===== config.mk =====
export PLATFORM = ihp-sg13g2
export DESIGN_NAME = led_fade_pwm
export DESIGN_NICKNAME = d
export VERILOG_FILES = /design/src/rtl/led_fade_pwm.sv
export SDC_FILE = /design/constraint.sdc
export NUM_CORES = 1
export LEC_CHECK = 0
export ABC_AREA = 1
export BUFFER_PORTS_ARGS = -buffer_cell sg13g2_buf_2
export CORE_UTILIZATION = 58
export DETAILED_ROUTE_END_ITERATION = 8
export PLACE_DENSITY = 0.79
export SLEW_MARGIN = 20
export SYNTH_ARGS = -nofsm -noshare
export SYNTH_HDL_FRONTEND = slang
export SYNTH_SLANG_ARGS = --single-unit

===== constraint.sdc =====
create_clock -name clk100m -period 1.62 [get_ports clk100m]
set_clock_uncertainty 0.1 [all_clocks]
set_input_delay 0.405 -clock clk100m [delete_from_list [all_inputs] [get_ports clk100m]]
set_output_delay 0.405 -clock clk100m [all_outputs]
set_load 0.02 [all_outputs]

===== src/rtl/led_fade_pwm.sv =====
// Per-LED PWM fade stage: each of the 16 LEDs ramps a brightness level toward
// the on/off target given by the rotator pattern and drives a PWM of that level.
module led_fade_pwm #(
  parameter int PWM_BITS    = 8,
  parameter int STEP_CYCLES = 390625
) (
  input  logic        clk100m,
  input  logic        rstn,
  input  logic [15:0] pattern_in,
  input  logic        pattern_valid,
  input  logic        fade_en,
  output logic [15:0] leds_out,
  output logic        settled
);

  localparam int                  NUM_LEDS  = 16;
  localparam int                  STEP_W    = (STEP_CYCLES > 1) ? $clog2(STEP_CYCLES) : 1;
  localparam logic [PWM_BITS-1:0] LVL_MAX   = '1;
  localparam logic [PWM_BITS-1:0] LVL_MIN   = '0;
  localparam logic [STEP_W-1:0]   STEP_LAST = STEP_W'(STEP_CYCLES - 1);

  typedef enum logic [1:0] {
    CH_OFF,
    CH_RAMP_UP,
    CH_ON,
    CH_RAMP_DOWN
  } ch_state_e;

  logic [15:0]         target_q, target_d;
  logic [PWM_BITS-1:0] pwm_cnt_q, pwm_cnt_d;
  logic [STEP_W-1:0]   step_cnt_q, step_cnt_d;
  logic [PWM_BITS-1:0] level_q [NUM_LEDS];
  logic [PWM_BITS-1:0] level_d [NUM_LEDS];
  ch_state_e           ch_state [NUM_LEDS];
  logic                step_tick;
  logic [15:0]         leds_q, leds_d;
  logic                settled_q, settled_d;

  always_comb begin
    step_tick  = (step_cnt_q == STEP_LAST);
    pwm_cnt_d  = pwm_cnt_q + PWM_BITS'(1);
    step_cnt_d = step_tick ? '0 : step_cnt_q + STEP_W'(1);
    target_d   = pattern_valid ? pattern_in : target_q;
  end

  // Channel state is derived from level and target; nothing extra is stored.
  always_comb begin
    for (int i = 0; i < NUM_LEDS; i++) begin
      if (target_q[i]) begin
        ch_state[i] = (level_q[i] == LVL_MAX) ? CH_ON : CH_RAMP_UP;
      end else begin
        ch_state[i] = (level_q[i] == LVL_MIN) ? CH_OFF : CH_RAMP_DOWN;
      end
    end
  end

  // Uses target_q, so a capture landing on a step tick only steers later ticks.
  always_comb begin
    for (int i = 0; i < NUM_LEDS; i++) begin
      // NOTE: default first so every path assigns level_d; a missing branch would infer a latch.
      level_d[i] = level_q[i];
      if (!fade_en) begin
        level_d[i] = target_q[i] ? LVL_MAX : LVL_MIN;
      end else if (step_tick) begin
        case (ch_state[i])
          CH_RAMP_UP:   level_d[i] = level_q[i] + PWM_BITS'(1);
          CH_RAMP_DOWN: level_d[i] = level_q[i] - PWM_BITS'(1);
          default:      level_d[i] = level_q[i];
        endcase
      end
    end
  end

  // MAX is forced high so a full-on LED never blinks at the PWM wrap.
  always_comb begin
    leds_d    = '0;
    settled_d = 1'b1;
    for (int i = 0; i < NUM_LEDS; i++) begin
      leds_d[i] = (level_q[i] == LVL_MAX) || (level_q[i] > pwm_cnt_q);
      if (level_q[i] != (target_q[i] ? LVL_MAX : LVL_MIN)) begin
        settled_d = 1'b0;
      end
    end
  end

  always_ff @(posedge clk100m or negedge rstn) begin
    if (!rstn) begin
      target_q   <= '0;
      pwm_cnt_q  <= '0;
      step_cnt_q <= '0;
      leds_q     <= '0;
      settled_q  <= 1'b1;
      // NOTE: the level array is a bank of flops, not a RAM, so it is cleared by reset like any register.
      for (int i = 0; i < NUM_LEDS; i++) begin
        level_q[i] <= '0;
      end
    end else begin
      // NOTE: non-blocking assignments so every register samples pre-edge values.
      target_q   <= target_d;
      pwm_cnt_q  <= pwm_cnt_d;
      step_cnt_q <= step_cnt_d;
      leds_q     <= leds_d;
      settled_q  <= settled_d;
      for (int i = 0; i < NUM_LEDS; i++) begin
        level_q[i] <= level_d[i];
      end
    end
  end

  assign leds_out = leds_q;
  assign settled  = settled_q;

endmodule

==> impl_metrics.yaml, run 1 <==
outcome:
  status: "finished with violations"
  violations: "max-fanout violations, negative setup slack"
final_layout:
  syn2layout_area_growth_pct: 18.6
  design_area_um2: 31200
  insertedDiodeCount: 0
  final_nets: 2558
  multi_input_area_um2: 14400
  register_area_um2: 9300
  nFillCells: 2158
  final_cell_mix: "buf_1, nand2_1, o21ai_1"
  final_common_cell: "buf_1"
  drive_gt1_share_pct: 17.5
  instances_no_fill: 2540
  final_util_pct: 69.4
setup_path:
  path_max_fanout: 3
  r2r-end: "step_cnt_q[8]"
  crit_slowest_cell: "dfrbpq_2"
  ff2ff_path_depth: 18
  path_common_cell: "buf_1"
  startpoint: "step_cnt_q[0]"
  r2r_start: "step_cnt_q[0]"
  cpPeakStageDelay_ps: 200
  path_cells: "nand2_2 -> inv_4 -> nand2_2 -> nor2b_2 -> nand2_2 -> nor2_2 -> nand2_2 -> nor2_2 -> buf_1 -> buf_1 -> buf_1 -> buf_1 -> buf_1 -> buf_1 -> buf_1 -> buf_2 -> nor2_2 -> nor3_1"
  cpLargestDelayFamily: "simple AND/OR/NAND/NOR gates"
  crit_arrival_ps: 1860
  worstPathRequired_ps: 1750
  r2r_slack_ps: -100
  crit_buf_inv: 9
  critPathLaunchType: "register"
  end_kind: "register"
  crit_cells: 18
  worstSetupPathType: "register to register"
  crit_end: "step_cnt_q[8]"
place:
  place_hpwl_um: 45000
  placed_cells: 2345
  globalplace.congestion: 0.522
  place_area_um2: 27500
  io_buffers: 36
pwr:
  p_leak_uw: 1.07
  power.total_uw: 15300
  p_per_area_nw_per_um2: 491
  vdd_drop_max_uv: 18800
detailed_routing:
  ant_nets: 0
  drc: 0
  vias: 16500
  wire_per_inst_um: 25.2
  firstDrtPassIters: 5
  viasPerCell: 6.50
  drtIter0Drc: 1455
  routed_wl_um: 63900
timing:
  setup_ws_ps: -104
  rsz0062_at_grt: "yes"
  setup_viol: 9
  maxSlewViolCount: 0
  fmax_ghz: 0.580
  worst_pin_slew_ps: 374
  relSlewSlack_pct: 85.1
  drv_fanout: 1
  setup_tns_ps: -491
  fin_crit_sh_pct: 106
  min_period_ps: 1720
  finalHoldViolCount: 0
clock_tree:
  clockRootBuffer: "buf_8"
  clock_latency_ps: 380
  cts_buffer_depth: 3
  postCtsHoldBufs: 0
  cts_max_level: 5
  cts_tree: "done"
  path_clk_slew_ps: 30
  cts-buffers-inserted: 49
  clock_sinks: 188
global_route:
  grt_start_max_net_pins: 17
  grt_pass1_vias: 14700
  antenna_found_initial: 0
  grt_overflow: 0
  grt_usage_pct: 12.5
  grt_pass1_wl_um: 93500
floorplan:
  die_x_um: 248
  die_height_um: 248
  start_util_pct: 58.5
  n_tap_cell: 0
  num_rows: 56
  core_area_um2: 45000
  io_pins: 37
  die_area_um2: 61600
synthesis:
  syn-instance-count: 2192
  synth_nets: 2212
  yosys_warnings: 1
  syn_area_um2: 26300
  postSynthAreaPerCell_um2: 12.0
  seq_area_frac_synth_pct: 35.0
  ys_ff_latch: 188
  synthDistinctLibCells: 32
run:
  maxCapViolCount: 0
min_path:
  min_path_type: "input port to register"
  hold_start: "pattern_in[13]"
[flip-flops by register name (all words and copies together) (netlist names)]
signal and flops:
leds_out 16, settled 1, level_q 128, target_q 16, step_cnt_q 19, pwm_cnt_q 8
[power breakdown]
| part | total, uW | internal (uW) | switching (uW) |
|---|---|---|---|
| logic | 3780 | 1480 | 2300 |
| registers | 7060 | 6810 | 250 |
| clock network | 4510 | 2940 | 1560 |
[how the worst min path moves through the flow]
stage	slack, ps	depth (start not counted)	to
detailed placement	170	1	step_cnt_q[0]
finish	90	3	target_q[13]
floorplan	160	1	step_cnt_q[0]
global placement	170	1	step_cnt_q[0]
global route	60	3	target_q[15]
CTS	50	3	target_q[5]
[area by class of cell]
cell class              count  share of cell area [%]
clock inverters             4                  0.0697
multi-input cells        1516                    46.0
repair buffers            526                    14.2
inverters                 257                    5.12
flip-flops and latches    188                    29.8
clock buffers              49                    4.81
[cell families (layout without fill, tap and decap cells)]
family / count (synthesis) / count (layout) / share of synthesized area, %
AOI/OAI and AO/OA: 533 / 533 / 19.2
xor gates and xnor gates: 111 / 111 / 6.12
buffers and inverters: 488 / 836 / 13.0
DFF: 188 / 188 / 35.0
and+or+nand+nor: 872 / 872 / 26.7
[worst register-to-register path, delay by kind of cell, from the launching register on]
| kind | cells | stage delay (ps) |
|---|---|---|
| AND/OR/NAND/NOR | 9 | 640 |
| buffers and inverters | 9 | 640 |
| flip-flops | 1 | 200 |
[synthesized netlist by cell type]
cell / count / area, um^2
a21o_1: 6 / 76.2
buf_8: 4 / 94.3
nor3_1: 30 / 272
o21ai_1: 240 / 2180
nor4_1: 30 / 327
nor2_2: 5 / 54.4
nand2_1: 380 / 2760
inv_2: 19 / 138
buf_2: 49 / 445
nand3_1: 108 / 980
xnor2_1: 85 / 1230
nand2b_1: 29 / 263
nor2b_2: 1 / 12.7
a21oi_2: 3 / 43.5
or2_1: 2 / 18.1
xor2_1: 26 / 377
a221oi_1: 14 / 203
a22oi_1: 56 / 608
dfrbpq_1: 188 / 9210
nand4_1: 17 / 185
buf_4: 16 / 232
nand3b_1: 15 / 191
inv_4: 3 / 32.7
buf_16: 1 / 45.4
nor3_2: 3 / 49.0
buf_1: 161 / 1170
nand2_2: 6 / 65.3
a21oi_1: 214 / 1940
inv_1: 235 / 1280
nor2b_1: 20 / 181
and2_1: 24 / 218
nor2_1: 202 / 1470
[timing repair]
item / CTS / global route
endpoints found under the setup margin: 103 / 136
gates resized for setup: 16 / 273
setup buffers: 9 / 134
pin swaps: 5 / 108
[metrics by stage]
step,hold WS (ps),setup slack [ps]
after floorplan,158,29.3
after global placement,170,-118
after detailed placement,172,-151
after CTS,53.3,0.624
after global routing,64.5,-213
final,91.7,-104
[per-layer routing]
| metal | track usage [%] | wire (um) | up-vias | share of wire (%) |
|---|---|---|---|---|
| Metal4 | 0.446 | 6860 | 17 | 11 |
| Metal5 | 0 | 95 | - | 0.15 |
| Metal3 | 18.8 | 25700 | 1104 | 40 |
| Metal1 | - | - | 7925 | - |
| Metal2 | 32.3 | 31200 | 7471 | 49 |
No activity file was read; power rests on OpenSTA's default activity.
==> run 2: changes to the inputs <==
- CORE_UTILIZATION: 58 -> 60
- GPL_TIMING_DRIVEN: unset -> 0
- HOLD_SLACK_MARGIN: unset -> 0.05
- clock period: 1.62 -> 1.65 ns (I/O delays scaled with it)
==> impl_metrics.yaml, run 2 (synthesis results as in run 1) <==
clock_tree:
  clock_latency_ps: 380
  cts-buffers-inserted: 49
  postCtsHoldBufs: 0
  clock_sinks: 188
  path_clk_slew_ps: 30
  cts_max_level: 5
  cts_tree: "done"
  clockRootBuffer: "buf_8"
  cts_buffer_depth: 3
setup_path:
  worstPathRequired_ps: 1810
  path_cells: "nor2_1 -> nand2_1 -> nand2_1 -> nand3_1 -> a21oi_1 -> nand2_2 -> nand2_2 -> nor2_2 -> nand2b_1 -> nand2_1 -> nand3_1 -> nand2_1 -> nand2_1 -> nand3_1 -> nand2_1"
  r2r_slack_ps: -50
  path_common_cell: "nand2_1"
  cpLargestDelayFamily: "simple AND/OR/NAND/NOR gates"
  r2r_start: "level_q[110]"
  cpPeakStageDelay_ps: 220
  end_kind: "register"
  crit_slowest_cell: "dfrbpq_2"
  crit_arrival_ps: 1860
  ff2ff_path_depth: 15
  r2r-end: "level_q[111]"
  path_max_fanout: 5
  worstSetupPathType: "register to register"
  critPathLaunchType: "register"
  crit_buf_inv: 0
detailed_routing:
  drc: 0
  ant_nets: 0
  vias: 16400
  firstDrtPassIters: 5
  drtIter0Drc: 1509
  wl_metal2_um: 31700
  routed_wl_um: 68700
  dr_wl_metal3_um: 28700
  metal4WireLength_um: 7850
  wire_per_inst_um: 28.1
  viasPerCell: 6.70
place:
  placed_cells: 2305
  io_buffers: 34
  place_hpwl_um: 47000
  globalplace.congestion: 0.489
  place_area_um2: 27200
timing:
  finalHoldViolCount: 0
  relSlewSlack_pct: 82.4
  min_period_ps: 1700
  holdWs_ps: 99.0
  drv_fanout: 1
  rsz0062_at_grt: "yes"
  setup_ws_ps: -52.0
  setup_viol: 9
  fmax_ghz: 0.588
  fin_crit_sh_pct: 103
  maxSlewViolCount: 0
  worst_pin_slew_ps: 441
pwr:
  intPower_uw: 11100
  clock_power_share_pct: 29.2
  swShare_pct: 26.7
  power.total_uw: 15100
  p_per_area_nw_per_um2: 481
  seq_power_share_pct: 46.3
  vdd_drop_max_uv: 10600
  p_leak_uw: 0.996
  comb_power_share_pct: 24.6
  power.switching_uw: 4040
final_layout:
  final_nets: 2463
  top_regs: "level_q (128), step_cnt_q (19)"
  instances_no_fill: 2445
  final_cell_mix: "nand2_1, buf_1, o21ai_1"
  insertedDiodeCount: 0
  top_register: "level_q"
  drive_gt1_share_pct: 22.9
  final_common_cell: "nand2_1"
  largest_reg_flops: 128
  design_area_um2: 31400
  syn2layout_area_growth_pct: 19.3
global_route:
  grt_pass1_vias: 14600
  grt_overflow: 0
  grt_start_max_net_pins: 17
  antenna_found_initial: 0
  grt_usage_pct: 14.4
  grt_pass1_wl_um: 100000
outcome:
  status: "finished with violations"
  violations: "max-fanout violations, negative setup slack"
min_path:
  whs_endpoint: "target_q[12]"
  min_path_type: "input port to register"
  hold_depth: 3
  hold_start: "pattern_in[12]"
floorplan:
  num_rows: 55
  die_area_um2: 59800
  core_area_um2: 43500
  n_tap_cell: 0
  start_util_pct: 60.6
  die_x_um: 245
  die_height_um: 245
  io_pins: 37
run:
  maxCapViolCount: 0
==> run 2: cell types whose count changed in the layout (fill, tap and decap cells not counted), moves of 19 or more <==
| cell | delta |
|---|---|
| dfrbpq_1 | -19 |
| a21oi_2 | +33 |
| dfrbpq_2 | +19 |
| buf_1 | -116 |
| a21oi_1 | -33 |
| inv_1 | -28 |
==> run 2: timing repair <==
item                       in CTS  in global routing
gates resized for setup       173                335
pin swaps                      31                105
setup endpoints to repair     155                149
setup buffers                  49                148
==> run 2: how the worst max path moves through the flow <==
stage / from / endpoint / slack, ps / depth (start not counted)
5_1_grt: step_cnt_q[0] / step_cnt_q[15] / -160 / 17
6_report: level_q[110] / level_q[111] / -50 / 15
3_5_place_dp: fade_en / level_q[41] / -670 / 10
3_3_place_gp: rstn / level_q[82] / -1490 / 1
4_1_cts: pwm_cnt_q[1] / leds_out[13] / -30 / 11
2_1_floorplan: step_cnt_q[2] / step_cnt_q[18] / 60 / 15
==> run 2: worst reg2reg max path, delay by kind of cell, from the launching register on <==
family | cells | stage delay (ps)
flops | 1 | 220
simple gates | 14 | 1040
compound gates | 1 | 210
==> run 2: layout make-up <==
cell class / instances / area [um^2]
Clock buffer: 49 / 1500
Buffer: 126 / 1540
Inverter: 257 / 1710
Multi-Input combinational cell: 1516 / 14600
Clock inverter: 4 / 21.8
Timing Repair Buffer: 305 / 2750
Fill cell: 1970 / 12100
Sequential cell: 188 / 9330
==> run 2: routing by layer <==
| layer | share of wire (%) | vias to the layer above | global-route usage [%] |
|---|---|---|---|
| Metal5 | 0.68 | - | 0.141 |
| Metal4 | 11 | 50 | 1.51 |
| Metal3 | 42 | 1137 | 22.2 |
| Metal2 | 46 | 7456 | 35.1 |
| Metal1 | - | 7730 | - |
==> run 2: stage by stage <==
stage                     TNS (ps)  setup WS, ps  utilization, %
after floorplan                  0          59.3               -
after global placement     -302920         -1490            61.3
after detailed placement    -62960          -668            62.6
after CTS                    -42.6         -30.3            68.2
after global routing         -5890          -158            72.2
final                         -180         -52.0            72.2
==> run 2: power groups by stage <==
| stage | registers [uW] | logic (uW) | clock network (uW) |
|---|---|---|---|
| CTS | 6780 | 3350 | 4410 |
| global placement | 6810 | 3140 | 0 |
| floorplan | 6800 | 2520 | 0 |
| finish | 6990 | 3710 | 4400 |
| detailed placement | 6780 | 3290 | 0 |
| global route | 7020 | 4050 | 4620 |
==> run 3: changes to the inputs <==
- PLACE_DENSITY: 0.79 -> 0.78
==> impl_metrics.yaml, run 3 (synthesis results as in run 1) <==
outcome:
  status: "finished with violations"
  violations: "max-fanout violations, negative setup slack"
global_route:
  grt_pass1_wl_um: 98600
  grt_pass1_vias: 14500
  grt_overflow: 0
  grt_usage_pct: 14.2
  antenna_found_initial: 0
  grt_start_max_net_pins: 17
min_path:
  min_path_type: "input port to register"
timing:
  relSlewSlack_pct: 83.0
  fmax_ghz: 0.595
  min_period_ps: 1680
  drv_fanout: 1
  fin_crit_sh_pct: 102
  setup_viol: 10
  maxSlewViolCount: 0
  finalHoldViolCount: 0
  worst_pin_slew_ps: 426
  setup_ws_ps: -31.2
  rsz0062_at_grt: "yes"
setup_path:
  path_cells: "inv_4 -> nor4_2 -> nand3_1 -> nor4_2 -> buf_8 -> buf_8 -> buf_16 -> a21oi_2 -> buf_8 -> buf_2 -> a21oi_1 -> o21ai_1"
  critPathLaunchType: "register"
  worstSetupPathType: "register to register"
  worstPathRequired_ps: 1820
  crit_slowest_cell: "dfrbpq_2"
  crit_buf_inv: 6
  path_common_cell: "buf_8"
  cpPeakStageDelay_ps: 200
  end_kind: "register"
  cpLargestDelayFamily: "buffers and inverters"
  path_max_fanout: 8
  crit_arrival_ps: 1850
floorplan:
  n_tap_cell: 0
  die_height_um: 245
  io_pins: 37
  core_area_um2: 43500
  start_util_pct: 60.6
  num_rows: 55
  die_x_um: 245
  die_area_um2: 59800
final_layout:
  final_cell_mix: "nand2_1, o21ai_1, buf_1"
  drive_gt1_share_pct: 23.1
  nFillCells: 2053
  final_nets: 2418
  final_common_cell: "nand2_1"
  syn2layout_area_growth_pct: 18.2
  largest_reg_flops: 128
  top_register: "level_q"
  top_regs: "level_q (128), step_cnt_q (19)"
  instances_no_fill: 2400
  design_area_um2: 31100
  insertedDiodeCount: 0
detailed_routing:
  routed_wl_um: 67500
  drc: 0
  ant_nets: 0
  drtIter0Drc: 1409
  wire_per_inst_um: 28.1
  viasPerCell: 6.62
  firstDrtPassIters: 5
  vias: 15900
clock_tree:
  cts_tree: "done"
  cts_buffer_depth: 3
  cts-buffers-inserted: 49
  clock_sinks: 188
  clock_latency_ps: 390
  path_clk_slew_ps: 30
  cts_max_level: 5
  clockRootBuffer: "buf_8"
place:
  place_hpwl_um: 47200
  io_buffers: 34
  globalplace.congestion: 0.481
  placed_cells: 2305
  place_area_um2: 27200
pwr:
  vdd_drop_max_uv: 8730
  p_per_area_nw_per_um2: 482
  p_leak_uw: 1.00
run:
  maxCapViolCount: 0
## run 3: cell types whose count changed in the layout (fill, tap and decap cells not counted), sizes merged
cell,change
buf,-49
dlygate4sd3,+4
## run 3: worst min-delay path, cell delays in order
cell and delay (ps):
buf_2 60, nand2_1 40, o21ai_1 40
## run 3: power breakdown
group / switching (uW) / total, uW / internal, uW
sequential: 296 / 6990 / 6700
combinational: 2170 / 3600 / 1430
clock: 1520 / 4400 / 2890
total: 3980 / 15000 / 11000
## run 3: what timing repair did
action | CTS | global route
setup endpoints to repair | 154 | 146
pin swaps | 26 | 93
endpoints found under the hold margin | 0 | 4
gates resized for setup | 140 | 350
hold buffers | 0 | 4
setup buffers | 44 | 103
## run 3: worst paths after layout
path,startpoint,to,slack (ps),cells after the start
setup / recovery,step_cnt_q[5],level_q[92],-30,12
hold / removal,pattern_in[11],target_q[11],100,3
setup reg to reg,step_cnt_q[5],level_q[92],-30,12
hold reg to reg,step_cnt_q[12],step_cnt_q[12],200,2
max in group asynchronous,rstn,level_q[63],150,6
min in group asynchronous,rstn,target_q[11],640,3
## run 3: stage by stage
stage | power, uW | util (%) | hold WS, ps | setup slack, ps | TNS, ps
after floorplan | 9320 | - | 158 | 59.3 | 0
after global placement | 9950 | 61.3 | 172 | -1510 | -291100
after detailed placement | 10100 | 62.6 | 178 | -640 | -65810
after CTS | 14500 | 67.7 | 67.4 | -27.9 | -48.3
after global routing | 15600 | 71.6 | 51.5 | -133 | -4150
final | 15000 | 71.6 | 95.3 | -31.2 | -114
## run 3: layout make-up
type	count	area [um^2]	share of cell area (%)
sequential	188	9330	29.9
timing repair buffer	258	2430	7.81
multi-input combinational	1516	14600	47.0
clock buffer	49	1500	4.83
inverter	257	1680	5.39
clock inverter	4	21.8	0.0699
buffer	128	1530	4.92
## run 3: routing by layer
layer / vias up / routed length, um / global-route usage [%]
Metal1: 7637 / - / -
Metal2: 7168 / 31800 / 34.3
Metal3: 1042 / 28100 / 21.9
Metal4: 43 / 7270 / 2.02
Metal5: - / 373 / 0.0411
